==> src/rtl/hex_str_render_if.sv <==
// Handshake bundle between the hex string renderer, its requester, the glyph
// ROM stage and the framebuffer writer.
interface hex_str_render_if #(
  parameter int DIGIT_N  = 8,
  parameter int CH_W     = 4,
  parameter int CH_ROW_W = 3,
  parameter int X_W      = ($clog2(DIGIT_N*8) < 1) ? 1 : $clog2(DIGIT_N*8)
);
  logic                  start;
  logic [DIGIT_N*4-1:0]  value;
  logic                  blank_lz;
  logic                  busy;
  logic                  done;
  logic [CH_W-1:0]       ch_sel;
  logic [CH_ROW_W-1:0]   row_sel;
  logic                  ch_px_rd;
  logic                  ch_px_valid;
  logic                  ch_px_in;
  logic                  px_valid;
  logic                  px_data;
  logic [X_W-1:0]        px_x;
  logic [CH_ROW_W-1:0]   px_y;
  logic                  px_last;

  modport slave (
    input  start, value, blank_lz, ch_px_valid, ch_px_in,
    output busy, done, ch_sel, row_sel, ch_px_rd,
           px_valid, px_data, px_x, px_y, px_last
  );

  modport master (
    output start, value, blank_lz, ch_px_valid, ch_px_in,
    input  busy, done, ch_sel, row_sel, ch_px_rd,
           px_valid, px_data, px_x, px_y, px_last
  );
endinterface

==> src/rtl/hex_str_render.sv <==
// Sequences glyph-row reads for a DIGIT_N-digit hex string and turns the
// returned serial glyph pixels into a raster-ordered (x, y, data) stream.
module hex_str_render #(
  parameter int DIGIT_N  = 8,
  parameter int CH_W     = 4,
  parameter int CH_ROW_W = 3,
  parameter int CH_COL_W = 3,
  parameter int X_W      = ($clog2(DIGIT_N*8) < 1) ? 1 : $clog2(DIGIT_N*8)
) (
  input  logic              clk,
  input  logic              rst_n,
  hex_str_render_if.slave   bus
);
  localparam int DIG_W = (DIGIT_N > 1) ? $clog2(DIGIT_N) : 1;
  localparam int VAL_W = DIGIT_N * 4;
  localparam logic [DIG_W-1:0]    DIG_LAST = DIG_W'(DIGIT_N - 1);
  localparam logic [CH_COL_W-1:0] COL_LAST = '1;
  localparam logic [CH_ROW_W-1:0] ROW_LAST = '1;

  typedef enum logic [1:0] {S_IDLE, S_RUN, S_DRAIN} state_t;

  state_t              r_state, w_state_next;
  logic [VAL_W-1:0]    r_value;
  logic [DIGIT_N-1:0]  r_mask, w_mask;
  logic [CH_COL_W-1:0] r_col, w_col_next;
  logic [DIG_W-1:0]    r_dig, w_dig_next;
  logic [CH_ROW_W-1:0] r_row, w_row_next;
  logic                r_busy, w_busy_next;
  logic                r_done, w_done_next;
  logic                r_rd, w_rd_next;
  logic [CH_W-1:0]     r_ch_sel, w_ch_sel_next;
  logic [CH_ROW_W-1:0] r_row_sel, w_row_sel_next;
  logic                w_latch;
  logic                w_issue_last;
  logic [3:0]          w_sel_nib;

  logic [CH_COL_W-1:0] r_rcol;
  logic [DIG_W-1:0]    r_rdig;
  logic [CH_ROW_W-1:0] r_rrow;
  logic                r_px_valid, r_px_data, r_px_last;
  logic [X_W-1:0]      r_px_x;
  logic [CH_ROW_W-1:0] r_px_y;
  logic                w_rx_mask;
  logic                w_rx_last;

  logic [3:0] w_nib    [DIGIT_N];
  logic [3:0] w_in_nib [DIGIT_N];

  // Digit 0 is the most significant nibble.
  for (genvar gi = 0; gi < DIGIT_N; gi++) begin : g_nib
    assign w_nib[gi]    = r_value[(DIGIT_N-1-gi)*4 +: 4];
    assign w_in_nib[gi] = bus.value[(DIGIT_N-1-gi)*4 +: 4];
  end

  // A digit blanks only while every more-significant digit is also zero.
  always_comb begin
    logic w_all_zero;
    w_all_zero = 1'b1;
    w_mask     = '0;
    for (int d = 0; d < DIGIT_N; d++) begin
      w_all_zero = w_all_zero & (w_in_nib[d] == 4'd0);
      w_mask[d]  = bus.blank_lz & w_all_zero & (d != DIGIT_N - 1);
    end
  end

  assign w_issue_last = (r_col == COL_LAST) && (r_dig == DIG_LAST) && (r_row == ROW_LAST);

  always_comb begin
    w_state_next = r_state;
    w_col_next   = r_col;
    w_dig_next   = r_dig;
    w_row_next   = r_row;
    w_busy_next  = r_busy;
    w_done_next  = 1'b0;
    w_rd_next    = 1'b0;
    w_latch      = 1'b0;
    unique case (r_state)
      S_IDLE: begin
        if (bus.start) begin
          w_state_next = S_RUN;
          w_latch      = 1'b1;
          w_col_next   = '0;
          w_dig_next   = '0;
          w_row_next   = '0;
          w_rd_next    = 1'b1;
          w_busy_next  = 1'b1;
        end
      end
      S_RUN: begin
        if (w_issue_last) begin
          w_state_next = S_DRAIN;
        end else begin
          w_rd_next  = 1'b1;
          w_col_next = r_col + 1'b1;
          if (r_col == COL_LAST) begin
            w_dig_next = (r_dig == DIG_LAST) ? '0 : r_dig + 1'b1;
            if (r_dig == DIG_LAST) w_row_next = r_row + 1'b1;
          end
        end
      end
      S_DRAIN: begin
        if (r_px_last) begin
          w_state_next = S_IDLE;
          w_done_next  = 1'b1;
          w_busy_next  = 1'b0;
        end
      end
      default: w_state_next = S_IDLE;
    endcase
  end

  always_comb begin
    w_sel_nib = '0;
    for (int d = 0; d < DIGIT_N; d++) begin
      if (w_dig_next == DIG_W'(d)) w_sel_nib = w_latch ? w_in_nib[d] : w_nib[d];
    end
    w_ch_sel_next  = w_rd_next ? CH_W'(w_sel_nib) : '0;
    w_row_sel_next = w_rd_next ? w_row_next : '0;
  end

  always_ff @(posedge clk or negedge rst_n) begin
    if (!rst_n) begin
      r_state   <= S_IDLE;
      r_value   <= '0;
      r_mask    <= '0;
      r_col     <= '0;
      r_dig     <= '0;
      r_row     <= '0;
      r_busy    <= 1'b0;
      r_done    <= 1'b0;
      r_rd      <= 1'b0;
      r_ch_sel  <= '0;
      r_row_sel <= '0;
    end else begin
      r_state   <= w_state_next;
      r_col     <= w_col_next;
      r_dig     <= w_dig_next;
      r_row     <= w_row_next;
      r_busy    <= w_busy_next;
      r_done    <= w_done_next;
      r_rd      <= w_rd_next;
      r_ch_sel  <= w_ch_sel_next;
      r_row_sel <= w_row_sel_next;
      if (w_latch) begin
        r_value <= bus.value;
        r_mask  <= w_mask;
      end
    end
  end

  always_comb begin
    w_rx_mask = 1'b0;
    for (int d = 0; d < DIGIT_N; d++) begin
      if (r_rdig == DIG_W'(d)) w_rx_mask = r_mask[d];
    end
  end

  assign w_rx_last = (r_rcol == COL_LAST) && (r_rdig == DIG_LAST) && (r_rrow == ROW_LAST);

  // Receive side runs on its own counters; glyph pixels arrive leftmost first.
  always_ff @(posedge clk or negedge rst_n) begin
    if (!rst_n) begin
      r_rcol     <= '0;
      r_rdig     <= '0;
      r_rrow     <= '0;
      r_px_valid <= 1'b0;
      r_px_data  <= 1'b0;
      r_px_x     <= '0;
      r_px_y     <= '0;
      r_px_last  <= 1'b0;
    end else begin
      r_px_valid <= 1'b0;
      r_px_data  <= 1'b0;
      r_px_x     <= '0;
      r_px_y     <= '0;
      r_px_last  <= 1'b0;
      if (w_latch) begin
        r_rcol <= '0;
        r_rdig <= '0;
        r_rrow <= '0;
      end else if (r_state != S_IDLE && bus.ch_px_valid) begin
        r_px_valid <= 1'b1;
        r_px_data  <= bus.ch_px_in & ~w_rx_mask;
        r_px_x     <= X_W'({r_rdig, r_rcol});
        r_px_y     <= r_rrow;
        r_px_last  <= w_rx_last;
        r_rcol     <= r_rcol + 1'b1;
        if (r_rcol == COL_LAST) begin
          r_rdig <= (r_rdig == DIG_LAST) ? '0 : r_rdig + 1'b1;
          if (r_rdig == DIG_LAST) r_rrow <= r_rrow + 1'b1;
        end
      end
    end
  end

  assign bus.busy     = r_busy;
  assign bus.done     = r_done;
  assign bus.ch_px_rd = r_rd;
  assign bus.ch_sel   = r_ch_sel;
  assign bus.row_sel  = r_row_sel;
  assign bus.px_valid = r_px_valid;
  assign bus.px_data  = r_px_data;
  assign bus.px_x     = r_px_x;
  assign bus.px_y     = r_px_y;
  assign bus.px_last  = r_px_last;

  // Once the final pixel has been taken the glyph stage must stay quiet.
  a_no_valid_after_wrap: assert property (@(posedge clk) disable iff (!rst_n)
    (r_state == S_DRAIN && r_px_last) |-> !bus.ch_px_valid);
endmodule

==> src/flat_wrapper.sv <==
// flat-port wrapper written by rule: the top's interface ports become plain ports
module hex_str_render_flat 
#(
  parameter int DIGIT_N  = 8,
  parameter int CH_W     = 4,
  parameter int CH_ROW_W = 3,
  parameter int CH_COL_W = 3,
  parameter int X_W      = ($clog2(DIGIT_N*8) < 1) ? 1 : $clog2(DIGIT_N*8)
)
  (clk, rst_n, bus_start, bus_value, bus_blank_lz, bus_ch_px_valid, bus_ch_px_in, bus_busy, bus_done, bus_ch_sel, bus_row_sel, bus_ch_px_rd, bus_px_valid, bus_px_data, bus_px_x, bus_px_y, bus_px_last);
  hex_str_render_if #(.DIGIT_N(DIGIT_N), .CH_W(CH_W), .CH_ROW_W(CH_ROW_W), .X_W(X_W)) bus_i ();
  input  logic clk;
  input  logic rst_n;
  input wire logic [$bits(bus_i.start)-1:0] bus_start;
  input wire logic [$bits(bus_i.value)-1:0] bus_value;
  input wire logic [$bits(bus_i.blank_lz)-1:0] bus_blank_lz;
  input wire logic [$bits(bus_i.ch_px_valid)-1:0] bus_ch_px_valid;
  input wire logic [$bits(bus_i.ch_px_in)-1:0] bus_ch_px_in;
  output wire logic [$bits(bus_i.busy)-1:0] bus_busy;
  output wire logic [$bits(bus_i.done)-1:0] bus_done;
  output wire logic [$bits(bus_i.ch_sel)-1:0] bus_ch_sel;
  output wire logic [$bits(bus_i.row_sel)-1:0] bus_row_sel;
  output wire logic [$bits(bus_i.ch_px_rd)-1:0] bus_ch_px_rd;
  output wire logic [$bits(bus_i.px_valid)-1:0] bus_px_valid;
  output wire logic [$bits(bus_i.px_data)-1:0] bus_px_data;
  output wire logic [$bits(bus_i.px_x)-1:0] bus_px_x;
  output wire logic [$bits(bus_i.px_y)-1:0] bus_px_y;
  output wire logic [$bits(bus_i.px_last)-1:0] bus_px_last;
  assign bus_i.start = bus_start;
  assign bus_i.value = bus_value;
  assign bus_i.blank_lz = bus_blank_lz;
  assign bus_i.ch_px_valid = bus_ch_px_valid;
  assign bus_i.ch_px_in = bus_ch_px_in;
  assign bus_busy = bus_i.busy;
  assign bus_done = bus_i.done;
  assign bus_ch_sel = bus_i.ch_sel;
  assign bus_row_sel = bus_i.row_sel;
  assign bus_ch_px_rd = bus_i.ch_px_rd;
  assign bus_px_valid = bus_i.px_valid;
  assign bus_px_data = bus_i.px_data;
  assign bus_px_x = bus_i.px_x;
  assign bus_px_y = bus_i.px_y;
  assign bus_px_last = bus_i.px_last;
  hex_str_render #(.DIGIT_N(DIGIT_N), .CH_W(CH_W), .CH_ROW_W(CH_ROW_W), .CH_COL_W(CH_COL_W), .X_W(X_W)) u_core (.clk(clk), .rst_n(rst_n), .bus(bus_i));
endmodule
==> config.mk <==
export PLATFORM = asap7
export DESIGN_NAME = hex_str_render_flat
export DESIGN_NICKNAME = d
export VERILOG_FILES = /design/src/rtl/hex_str_render_if.sv /design/src/rtl/hex_str_render.sv /design/src/flat_wrapper.sv
export SDC_FILE = /design/constraint.sdc
export NUM_CORES = 1
export LEC_CHECK = 0
export BUFFER_PORTS_ARGS = -buffer_cell BUFx2_ASAP7_75t_R
export CORE_MARGIN = 3
export CORE_UTILIZATION = 44
export CORNER = BC
export DETAILED_ROUTE_END_ITERATION = 6
export GPL_TIMING_DRIVEN = 0
export PLACE_DENSITY_LB_ADDON = 0.2
export SLEW_MARGIN = 0
export SYNTH_ARGS = -nofsm -noshare
export SYNTH_HDL_FRONTEND = slang
export SYNTH_SLANG_ARGS = --single-unit
==> constraint.sdc <==
# times in ps, capacitances in fF
create_clock -name clk -period 660 [get_ports clk]
set_input_delay 33 -clock clk [delete_from_list [all_inputs] [get_ports clk]]
set_output_delay 33 -clock clk [all_outputs]
set_load 2 [all_outputs]
==> out/metrics.yaml, run 1 <==
grt_pass1_wl_mm: 1.93
crit_fanout: 10
cts_buffers: 9
path_common_cell: "BUFx3"
synth_area_sq_um: 57.6
power.leakage_nw: 32.8
area_delta_synth_final_pct: 24.0
htreeDepth: 3
drt-pass1-iter-count: 4
clock_sinks: 81
num_vias: 4237
yosysWarnings: 1
worstSkewPairLatency_ps: 48
clkPwrFrac_pct: 19.3
grt_usage_pct: 5.01
end_kind: "register"
pwr-share-comb_pct: 39.9
finalWirelength_mm: 1.29
gp_congestion: 0.599
worstPathArrival_ps: 307
slew_viol_final: 0
switching_share_pct: 34.7
path_cells: "BUFx3 -> AND3x1 -> BUFx3 -> BUFx3 -> BUFx3 -> BUFx2 -> AO21x1 -> BUFx2 -> AO21x1 -> NAND2x1"
p_seq_share_pct: 40.8
min_path_type: "input pin to register"
setup_ws_ps: 389
slowest_delay_ps: 40
netlist_instances: 374
fmax_mhz: 3690
required_ps: 696
worst_slew_pin_slew_ps: 274
finalHoldViolCount: 0
grt_remaining_overflow: 0
drive_above_1_share_pct: 31.5
pre_cts_slack_ps: 378
critPathLaunchType: "register"
initial_core_util_pct: 45.6
ioPinCount: 60
finalCritPeriodShare_pct: 41.0
n_antenna_cell: 0
cts_tree: "done"
p_switching_mw: 0.214
cts_resized: 0
clk_path_buf_depth: 2
root_buffer: "BUFx4"
antenna_left: 0
fp.coreArea_sq_um: 126
status: "completed"
r2r_slack_ps: 389
postCtsSetupBuffers: 0
grt_max_degree: 82
final-setup-viol-count: 0
setup_tns_ps: 0
finClkSkew_ps: 2.77
critPathKind: "register to register"
final_nets: 588
grt_pass1_vias: 3627
wire_per_inst_microns: 2.03
max_slew_margin_pct: 14.3
vias_per_cell: 6.65
ys_seq_area_share_pct: 53.3
rsz0062_at_grt: "false"
drc: 0
drtIter0Drc: 55
syn_avg_cell_area_sq_um: 0.154
die_area_sq_um: 304
ir_drop_v: 0.00262
portBuffers: 59
clkSlewWorstSetupHoldPaths_ps: 19
synth-seq-cells: 81
num_rows: 41
die_x_microns: 17.4
dpl.hpwl_microns: 974
die_y_microns: 17.4
maxCapViolations: 0
crit_slowest_cell: "DFFASRHQNx1"
synth.distinct_cells: 35
power.internal_mw: 0.402
final.min_clock_period_ps: 271
p_per_area_nw_per_um2: 8620
[per-layer routing]
layer  up-vias  wire (microns)  track usage (%)
M7           -               0                0
M6           0               0                0
M5           2              95             2.73
M4          61             131             1.65
M3         305             586             9.15
M2        2316             478             11.1
M1        1553               -                -
[worst max-delay path, delay by kind of cell, from the launching register on]
| family | cells | cell delay [ps] |
|---|---|---|
| buf+inv | 6 | 141 |
| compound gates | 2 | 45 |
| simple gates | 2 | 26 |
| flops | 1 | 40 |
[stage by stage]
stage	power [mW]	util [%]	hold WS [ps]	instances	area (sq um)
after detailed placement	0.497	53.7	38.6	595	67.8
after CTS	0.614	55.5	0.0720	618	70.0
final	0.615	56.6	1.68	637	71.4
after floorplan	0.454	-	16.1	454	61.1
after global routing	0.637	56.6	0.0790	637	71.4
after global placement	0.494	53.7	37.5	595	67.8
[what timing repair did]
item	in CTS	in global routing
hold buffers	7	19
endpoints found under the hold margin	7	19
endpoints found under the setup margin	0	0
[logic make-up after synthesis]
group / count (synthesis) / share of synthesized area, %
other: 1 / 0.0760
AND/OR/NAND/NOR: 136 / 22.0
XOR/XNOR: 3 / 0.836
buffers and inverters: 59 / 6.03
AO/OA/AOI/OAI: 94 / 17.7
flip-flops: 81 / 53.3
[state kept, by name, indices dropped and copies added, names as in the netlist]
| signal | count |
|---|---|
| u_core.bus.px_last | 1 |
| u_core.r_rcol | 3 |
| u_core.bus.row_sel | 3 |
| u_core.r_rrow | 3 |
| u_core.r_rdig | 3 |
| u_core.r_row | 3 |
| u_core.bus.done | 1 |
| u_core.bus.busy | 1 |
| u_core.r_dig | 3 |
| u_core.bus.px_y | 3 |
| u_core.bus.ch_sel | 4 |
| u_core.bus.px_x | 6 |
| u_core.bus.px_data | 1 |
| u_core.r_value | 32 |
| u_core.r_state | 2 |
| u_core.r_col | 3 |
| u_core.r_mask | 7 |
| u_core.bus.px_valid | 1 |
| u_core.bus.ch_px_rd | 1 |
[cells in the mapped netlist, drive strengths merged]
| cell | instances | area, sq um |
|---|---|---|
| AO221 | 3 | 0.437 |
| OR3 | 12 | 1.06 |
| DFFASRHQN | 81 | 30.7 |
| OR4 | 11 | 1.14 |
| AOI211 | 1 | 0.175 |
| AOI21 | 6 | 0.700 |
| NOR3 | 3 | 0.481 |
| INV | 38 | 1.68 |
| BUF | 21 | 1.79 |
| NAND3 | 1 | 0.160 |
| TIEHI | 1 | 0.0437 |
| OA21 | 12 | 1.22 |
| NOR2 | 43 | 3.76 |
| XOR2 | 3 | 0.481 |
| AND5 | 2 | 0.233 |
| OR2 | 9 | 0.787 |
| OAI21 | 10 | 1.17 |
| AO211 | 1 | 0.233 |
| OR5 | 6 | 0.700 |
| OAI22 | 3 | 0.437 |
| AND4 | 4 | 0.423 |
| AO33 | 1 | 0.146 |
| AO32 | 7 | 0.816 |
| AND3 | 17 | 1.49 |
| AND2 | 15 | 1.31 |
| AO31 | 2 | 0.467 |
| OA211 | 6 | 0.700 |
| AO21 | 42 | 3.67 |
| NAND2 | 13 | 1.14 |
[path summary, 6_finish.rpt]
kind                                         from                  end  cells after the start
min in group asynchronous                   rst_n   u_core.r_value[30]                      1
worst max-delay path            u_core.r_state[0]      u_core.r_col[2]                     10
worst max register to register  u_core.r_state[0]      u_core.r_col[2]                     10
worst min register to register   u_core.r_mask[5]     u_core.r_mask[5]                      1
worst min-delay path              bus_ch_px_valid  u_core.bus.px_valid                      3
max in group asynchronous                   rst_n   u_core.bus.px_last                      1
[power by group through the flow]
stage	Clock [mW]	Sequential (mW)	Combinational, mW
6_report	0.119	0.251	0.246
5_1_grt	0.126	0.254	0.257
4_1_cts	0.120	0.251	0.243
3_5_place_dp	0	0.256	0.241
3_3_place_gp	0	0.255	0.240
2_1_floorplan	0	0.252	0.202
[final cells by class]
cell class | instances | area (sq um)
Tie cell | 81 | 3.54
Sequential cell | 81 | 30.7
Fill cell | 670 | 54.8
Timing Repair Buffer | 85 | 6.20
Tap cell | 82 | 2.39
Clock inverter | 4 | 0.306
Buffer | 21 | 1.79
Multi-Input combinational cell | 233 | 23.3
Clock buffer | 12 | 1.40
Inverter | 38 | 1.68
[cell usage in the layout (no fill, tap or decap), drive strengths merged]
cell type | Yosys | routed
NAND2 | 13 | 13
TIEHI | 1 | 81
OR5 | 6 | 6
OA21 | 12 | 12
NOR3 | 3 | 3
BUF | 21 | 118
AO32 | 7 | 7
NAND3 | 1 | 1
AO211 | 1 | 1
AO221 | 3 | 3
OR4 | 11 | 11
AOI21 | 6 | 6
XOR2 | 3 | 3
AND4 | 4 | 4
AO21 | 42 | 42
DFFASRHQN | 81 | 81
AO33 | 1 | 1
AOI211 | 1 | 1
OA211 | 6 | 6
OAI21 | 10 | 10
AND2 | 15 | 15
AND5 | 2 | 2
OAI22 | 3 | 3
OR3 | 12 | 12
AO31 | 2 | 2
NOR2 | 43 | 43
OR2 | 9 | 9
INV | 38 | 42
AND3 | 17 | 17
(Power assumes the default switching activity.)
==> run 2: changes to the inputs <==
clock period = 221 ps   (was 660 ps; I/O delays follow)
==> run 2 against run 1 <==
Effect of this change:
- the flow now finishes with violations (negative setup slack)
- core utilization grew 5.4 points
- first-iteration DRC count grew 150%
- sequential power grew to 3.0 times the previous value
- flip-flop and latch count is the same
- register-to-register slack lost 410 ps
- setup slack lost 410 ps
- count of clock-buffer cells in the layout is the same
- via count grew 7.5%
- clock power grew to 2.9 times the previous value
- global-route usage grew 0.48 points
- critical path type unchanged
==> out/metrics.yaml, run 2 (synthesized netlist as in run 1, its figures left out) <==
status: "finished with violations"
violations: "negative setup slack"
final-setup-viol-count: 5  # +5
crit_fanout: 6  # -4
maxCapViolations: 0  # unchanged
gp_congestion: 0.550  # -8.1%
portBuffers: 59  # unchanged
final_cell_area_sq_um: 78.2  # +9.6%
finalHoldViolCount: 0  # unchanged
dpl.hpwl_mm: 1.00  # +2.8%
final.min_clock_period_ps: 241  # -29.3 ps
critPathLaunchType: "register"
antenna_left: 0  # unchanged
fp.coreArea_sq_um: 126  # unchanged
pre_cts_slack_ps: -37.4  # -415 ps
n_antenna_cell: 0  # unchanged
finalWirelength_mm: 1.41  # +8.7%
max_slew_margin_pct: 16.1  # +1.8 points
vias_per_cell: 6.41  # -3.7%
r2r_slack_ps: -20  # -410 ps
placed_area_sq_um: 68.0  # +0.30%
initial_core_util_pct: 45.6  # unchanged
die_y_microns: 17.4  # unchanged
slew_viol_final: 0  # unchanged
p_per_area_nw_per_um2: 24800  # +190%
worstSkewPairLatency_ps: 47  # about the same
wire_per_inst_microns: 1.98  # -2.6%
num_rows: 41  # unchanged
largest_reg_flops: 32  # unchanged
end_kind: "register"
finalPower_mw: 1.94  # +220%
worst_slew_pin_slew_ps: 268  # -5.75 ps
required_ps: 265  # -431 ps
finClkSkew_ps: 2.97  # +0.201 ps
clk_path_buf_depth: 2  # unchanged
grt_remaining_overflow: 0  # unchanged
grt_pass1_wl_mm: 2.13  # +11%
htreeDepth: 3  # unchanged
mostFrequentLayoutCells: "BUFx2 (142), DFFASRHQNx1 (81), TIEHIx1 (81)"
grt_pass1_vias: 4180  # +15%
area_delta_synth_final_pct: 35.8
final_nets: 662  # +13%
num_vias: 4555  # +7.5%
setup_tns_ps: -80.6  # -80.6 ps
cts_tree: "done"
ir_drop_v: 0.00794  # +200%
grt_usage_pct: 5.50  # +0.48 points
drtIter0Drc: 135  # +150%
ioPinCount: 60  # unchanged
holdWs_ps: 2.18  # +0.495 ps
drt-pass1-iter-count: 4  # unchanged
drc: 0  # unchanged
critPathKind: "register to register"
root_buffer: "BUFx4"
worstPathArrival_ps: 286  # -21 ps
finalCritPeriodShare_pct: 109  # +68 points
die_area_sq_um: 304  # unchanged
setup_ws_ps: -20.4  # -410 ps
largest-register: "u_core.r_value"
rsz0062_at_grt: "true"
power.leakage_nw: 39.4  # +20%
clock_sinks: 81  # unchanged
die_x_microns: 17.4  # unchanged
grt_max_degree: 82  # unchanged
clkSlewWorstSetupHoldPaths_ps: 19  # about the same
cts_buffers: 9  # unchanged
min_path_type: "input pin to register"
fmax_mhz: 4140  # +12%
final_common_cell: "BUFx2"
drive_above_1_share_pct: 40.4  # +8.9 points
-- run 2: cell type report --
type / count / area (sq um)
Buffer: 18 / 1.98
Clock buffer: 12 / 1.30
Clock inverter: 4 / 0.321
Fill cell: 665 / 47.9
Inverter: 38 / 1.74
Multi-Input combinational cell: 233 / 23.7
Sequential cell: 81 / 30.7
Tap cell: 82 / 2.39
Tie cell: 81 / 3.54
Timing Repair Buffer: 161 / 12.4
Timing Repair inverter: 1 / 0.0875
-- run 2: path summary, 6_finish.rpt --
kind                                  startpoint  depth (start not counted)                    to
min in group asynchronous                  rst_n                          1      u_core.r_rrow[0]
worst min register to register  u_core.r_mask[4]                          1      u_core.r_mask[4]
worst max register to register   u_core.r_col[0]                          9  u_core.bus.ch_sel[1]
worst max-delay path             u_core.r_col[0]                          9  u_core.bus.ch_sel[1]
worst min-delay path               bus_value[26]                          4    u_core.r_value[26]
max in group asynchronous                  rst_n                          1  u_core.bus.ch_sel[2]
-- run 2: repair_timing --
action,CTS,global route
setup buffers,18,12
endpoints found under the setup margin,12,9
pin swaps,8,18
hold buffers,72,0
resized for setup,9,6
cloned,1,1
hold endpoints to repair,42,0
-- run 2: layer usage --
metal  track usage, %  wire length (microns)
M6                  0                      0
M7                  0                      0
M2               12.0                    494
M5               2.21                     67
M4               1.57                    152
M3               11.0                    690
-- run 2: per-stage QoR --
step	util (%)	cells
floorplan	-	454
global placement	53.9	595
detailed placement	53.9	595
CTS	61.0	702
global route	62.0	711
finish	62.0	711
-- run 2: worst max-delay path, stage by stage, from the launching register on --
cell	delay, ps
DFFASRHQNx1	44
BUFx6f	16
OR4x1	28
OR5x1	38
OA21x2	18
BUFx6f	14
BUFx3	13
OA211x2	21
OR4x1	26
OA21x2	17
-- run 2: power by group --
part / switching (mW) / internal (mW)
sequential: 0.0927 / 0.658
combinational: 0.388 / 0.460
clock: 0.192 / 0.150
total: 0.673 / 1.27
==> run 3: changes to the inputs <==
SETUP_SLACK_MARGIN = 50.0   (was unset)
clock period = 300 ps   (was 221 ps; I/O delays follow)
==> run 3 against run 2 <==
Effect of this change:
- the flow now finishes without violations
- setup slack better by 71 ps
- sequential share of layout area up 0.95 points
- die area unchanged
- largest cell class unchanged
- clock power down 24%
- core utilization down 1.5 points
==> out/metrics.yaml, run 3 (synthesized netlist as in run 1, its figures left out) <==
crit_fanout: 7  # +1
initial_core_util_pct: 45.6  # unchanged
critPathKind: "register to register"
clock_sinks: 81  # unchanged
slew_viol_final: 0  # unchanged
p_per_area_nw_per_um2: 18400  # -26%
clkSlewWorstSetupHoldPaths_ps: 18  # about the same
grt_usage_pct: 5.41  # -0.087 points
cts_tree: "done"
die_area_sq_um: 304  # unchanged
min_path_type: "input pin to register"
setup_ws_ps: 50.1  # +70.5 ps
timing.rr.end: "u_core.bus.ch_sel[3]"
area_delta_synth_final_pct: 32.6
crit_slowest_cell: "DFFASRHQNx1"
n_antenna_cell: 0  # unchanged
ir_drop_v: 0.00587  # -26%
drt-pass1-iter-count: 4  # unchanged
mostFrequentLayoutCells: "BUFx2 (139), DFFASRHQNx1 (81), TIEHIx1 (81)"
die_y_microns: 17.4  # unchanged
num_vias: 4522  # -0.72%
finalHoldViolCount: 0  # unchanged
gp_congestion: 0.599  # +8.8%
largest_reg_flops: 32  # unchanged
final-setup-viol-count: 0  # -5
r2r_slack_ps: 50  # +71 ps
hold_start: "bus_value[25]"
grt_max_degree: 82  # unchanged
worstSkewPairLatency_ps: 47  # about the same
antenna_left: 0  # unchanged
status: "completed"
drtIter0Drc: 75  # -44%
dpl.hpwl_microns: 974  # -2.7%
final.min_clock_period_ps: 250  # +8.47 ps
clk_path_buf_depth: 2  # unchanged
drive_above_1_share_pct: 38.5  # -1.9 points
setup_tns_ps: 0  # +80.6 ps
largest-register: "u_core.r_value"
maxCapViolations: 0  # unchanged
cts_buffers: 9  # unchanged
finalPower_mw: 1.40  # -28%
finClkSkew_ps: 2.94  # -0.0298 ps
end_kind: "register"
ioPinCount: 60  # unchanged
grt_remaining_overflow: 0  # unchanged
holdWs_ps: 2.78  # +0.601 ps
die_x_microns: 17.4  # unchanged
hold_path_depth: 4  # unchanged
fp.coreArea_sq_um: 126  # unchanged
finalCritPeriodShare_pct: 83.3  # -26 points
pre_cts_slack_ps: 32.2  # +69.6 ps
path_cells: "BUFx6f -> OR3x1 -> OR4x1 -> BUFx3 -> OR3x2 -> AND4x2 -> OA211x2 -> AO221x1 -> OA21x2"
final_common_cell: "BUFx2"
num_rows: 41  # unchanged
final_nets: 649  # -2.0%
crit_path_start: "u_core.r_col[1]"
root_buffer: "BUFx4"
register_area_sq_um: 30.7  # unchanged
finalWirelength_mm: 1.36  # -3.6%
rsz0062_at_grt: "true"
grt_pass1_wl_mm: 2.11  # -1.2%
max_slew_margin_pct: 6.01  # -10 points
nFillCells: 657  # -1.2%
worstPathArrival_ps: 293  # +7 ps
required_ps: 343  # +78 ps
fmax_mhz: 4000  # -3.4%
worst_slew_pin_slew_ps: 301  # +32.3 ps
reg2reg_depth: 9  # unchanged
critPathLaunchType: "register"
power.leakage_nw: 37.2  # -5.7%
r2r_start: "u_core.r_col[1]"
grt_pass1_vias: 4055  # -3.0%
holdPathEnd: "u_core.r_mask[1]"
vias_per_cell: 6.48  # +1.1%
multi_input_area_sq_um: 23.4  # -1.6%
slowest_delay_ps: 44  # about the same
wire_per_inst_microns: 1.94  # -1.8%
drc: 0  # unchanged
htreeDepth: 3  # unchanged
portBuffers: 59  # unchanged
[run 3: cell types whose count changed in the layout (fill, tap and decap cells not counted), moves of 2 or more]
cell    change
BUFx6f      -5
BUFx4f      +2
BUFx2       -3
BUFx3       -6
[run 3: final cells by class]
type | count | share of cell area (%)
clock buffer | 12 | 1.83
clock inverter | 4 | 0.401
tie | 81 | 4.64
buffer | 21 | 2.73
multi-input combinational | 233 | 30.6
tap | 82 | 3.13
inverter | 38 | 2.22
sequential | 81 | 40.2
timing repair buffer | 146 | 14.2
[run 3: stage by stage]
step / util [%] / instances / cell area [sq um]
after floorplan: - / 454 / 61.1
after global placement: 53.7 / 595 / 67.8
after detailed placement: 53.7 / 595 / 67.8
after CTS: 60.0 / 692 / 75.7
after global routing: 60.5 / 698 / 76.3
final: 60.5 / 698 / 76.3
[run 3: critical path, delay by kind of cell, from the launching register on]
| family | cells | cell delay, ps |
|---|---|---|
| AO/OA/AOI/OAI | 3 | 68 |
| buffers and inverters | 2 | 30 |
| flip-flops | 1 | 44 |
| AND/OR/NAND/NOR | 4 | 101 |
[run 3: worst max path at each step]
stage,end,cells past startpoint
floorplan,u_core.bus.ch_sel[3],9
global placement,u_core.r_col[2],10
detailed placement,u_core.r_col[2],10
CTS,u_core.r_col[2],10
global route,u_core.bus.ch_sel[1],9
finish,u_core.bus.ch_sel[3],9
[run 3: metal layers]
metal / up-vias / GRT usage (%) / routed length, microns
M3: 332 / 10.7 / 660
M1: 1675 / - / -
M2: 2439 / 11.6 / 476
M6: 0 / 0 / 0
M4: 72 / 1.82 / 141
M7: - / 0 / 0
M5: 4 / 2.32 / 76
[run 3: timing repair]
item                                   4_1_cts  5_1_grt
setup buffers                               11        4
pin swaps                                    5       11
gates resized for setup                      8        6
hold buffers                                70        2
endpoints found under the hold margin       40        2
cloned                                       0        0
setup endpoints to repair                   10        7
[run 3: where the power goes]
part	total, mW	leakage (nW)	internal (mW)	switching [mW]
combinational	0.594	26.9	0.317	0.277
clock	0.261	1.32	0.120	0.141
sequential	0.550	8.95	0.485	0.0650
total	1.40	37.2	0.922	0.483
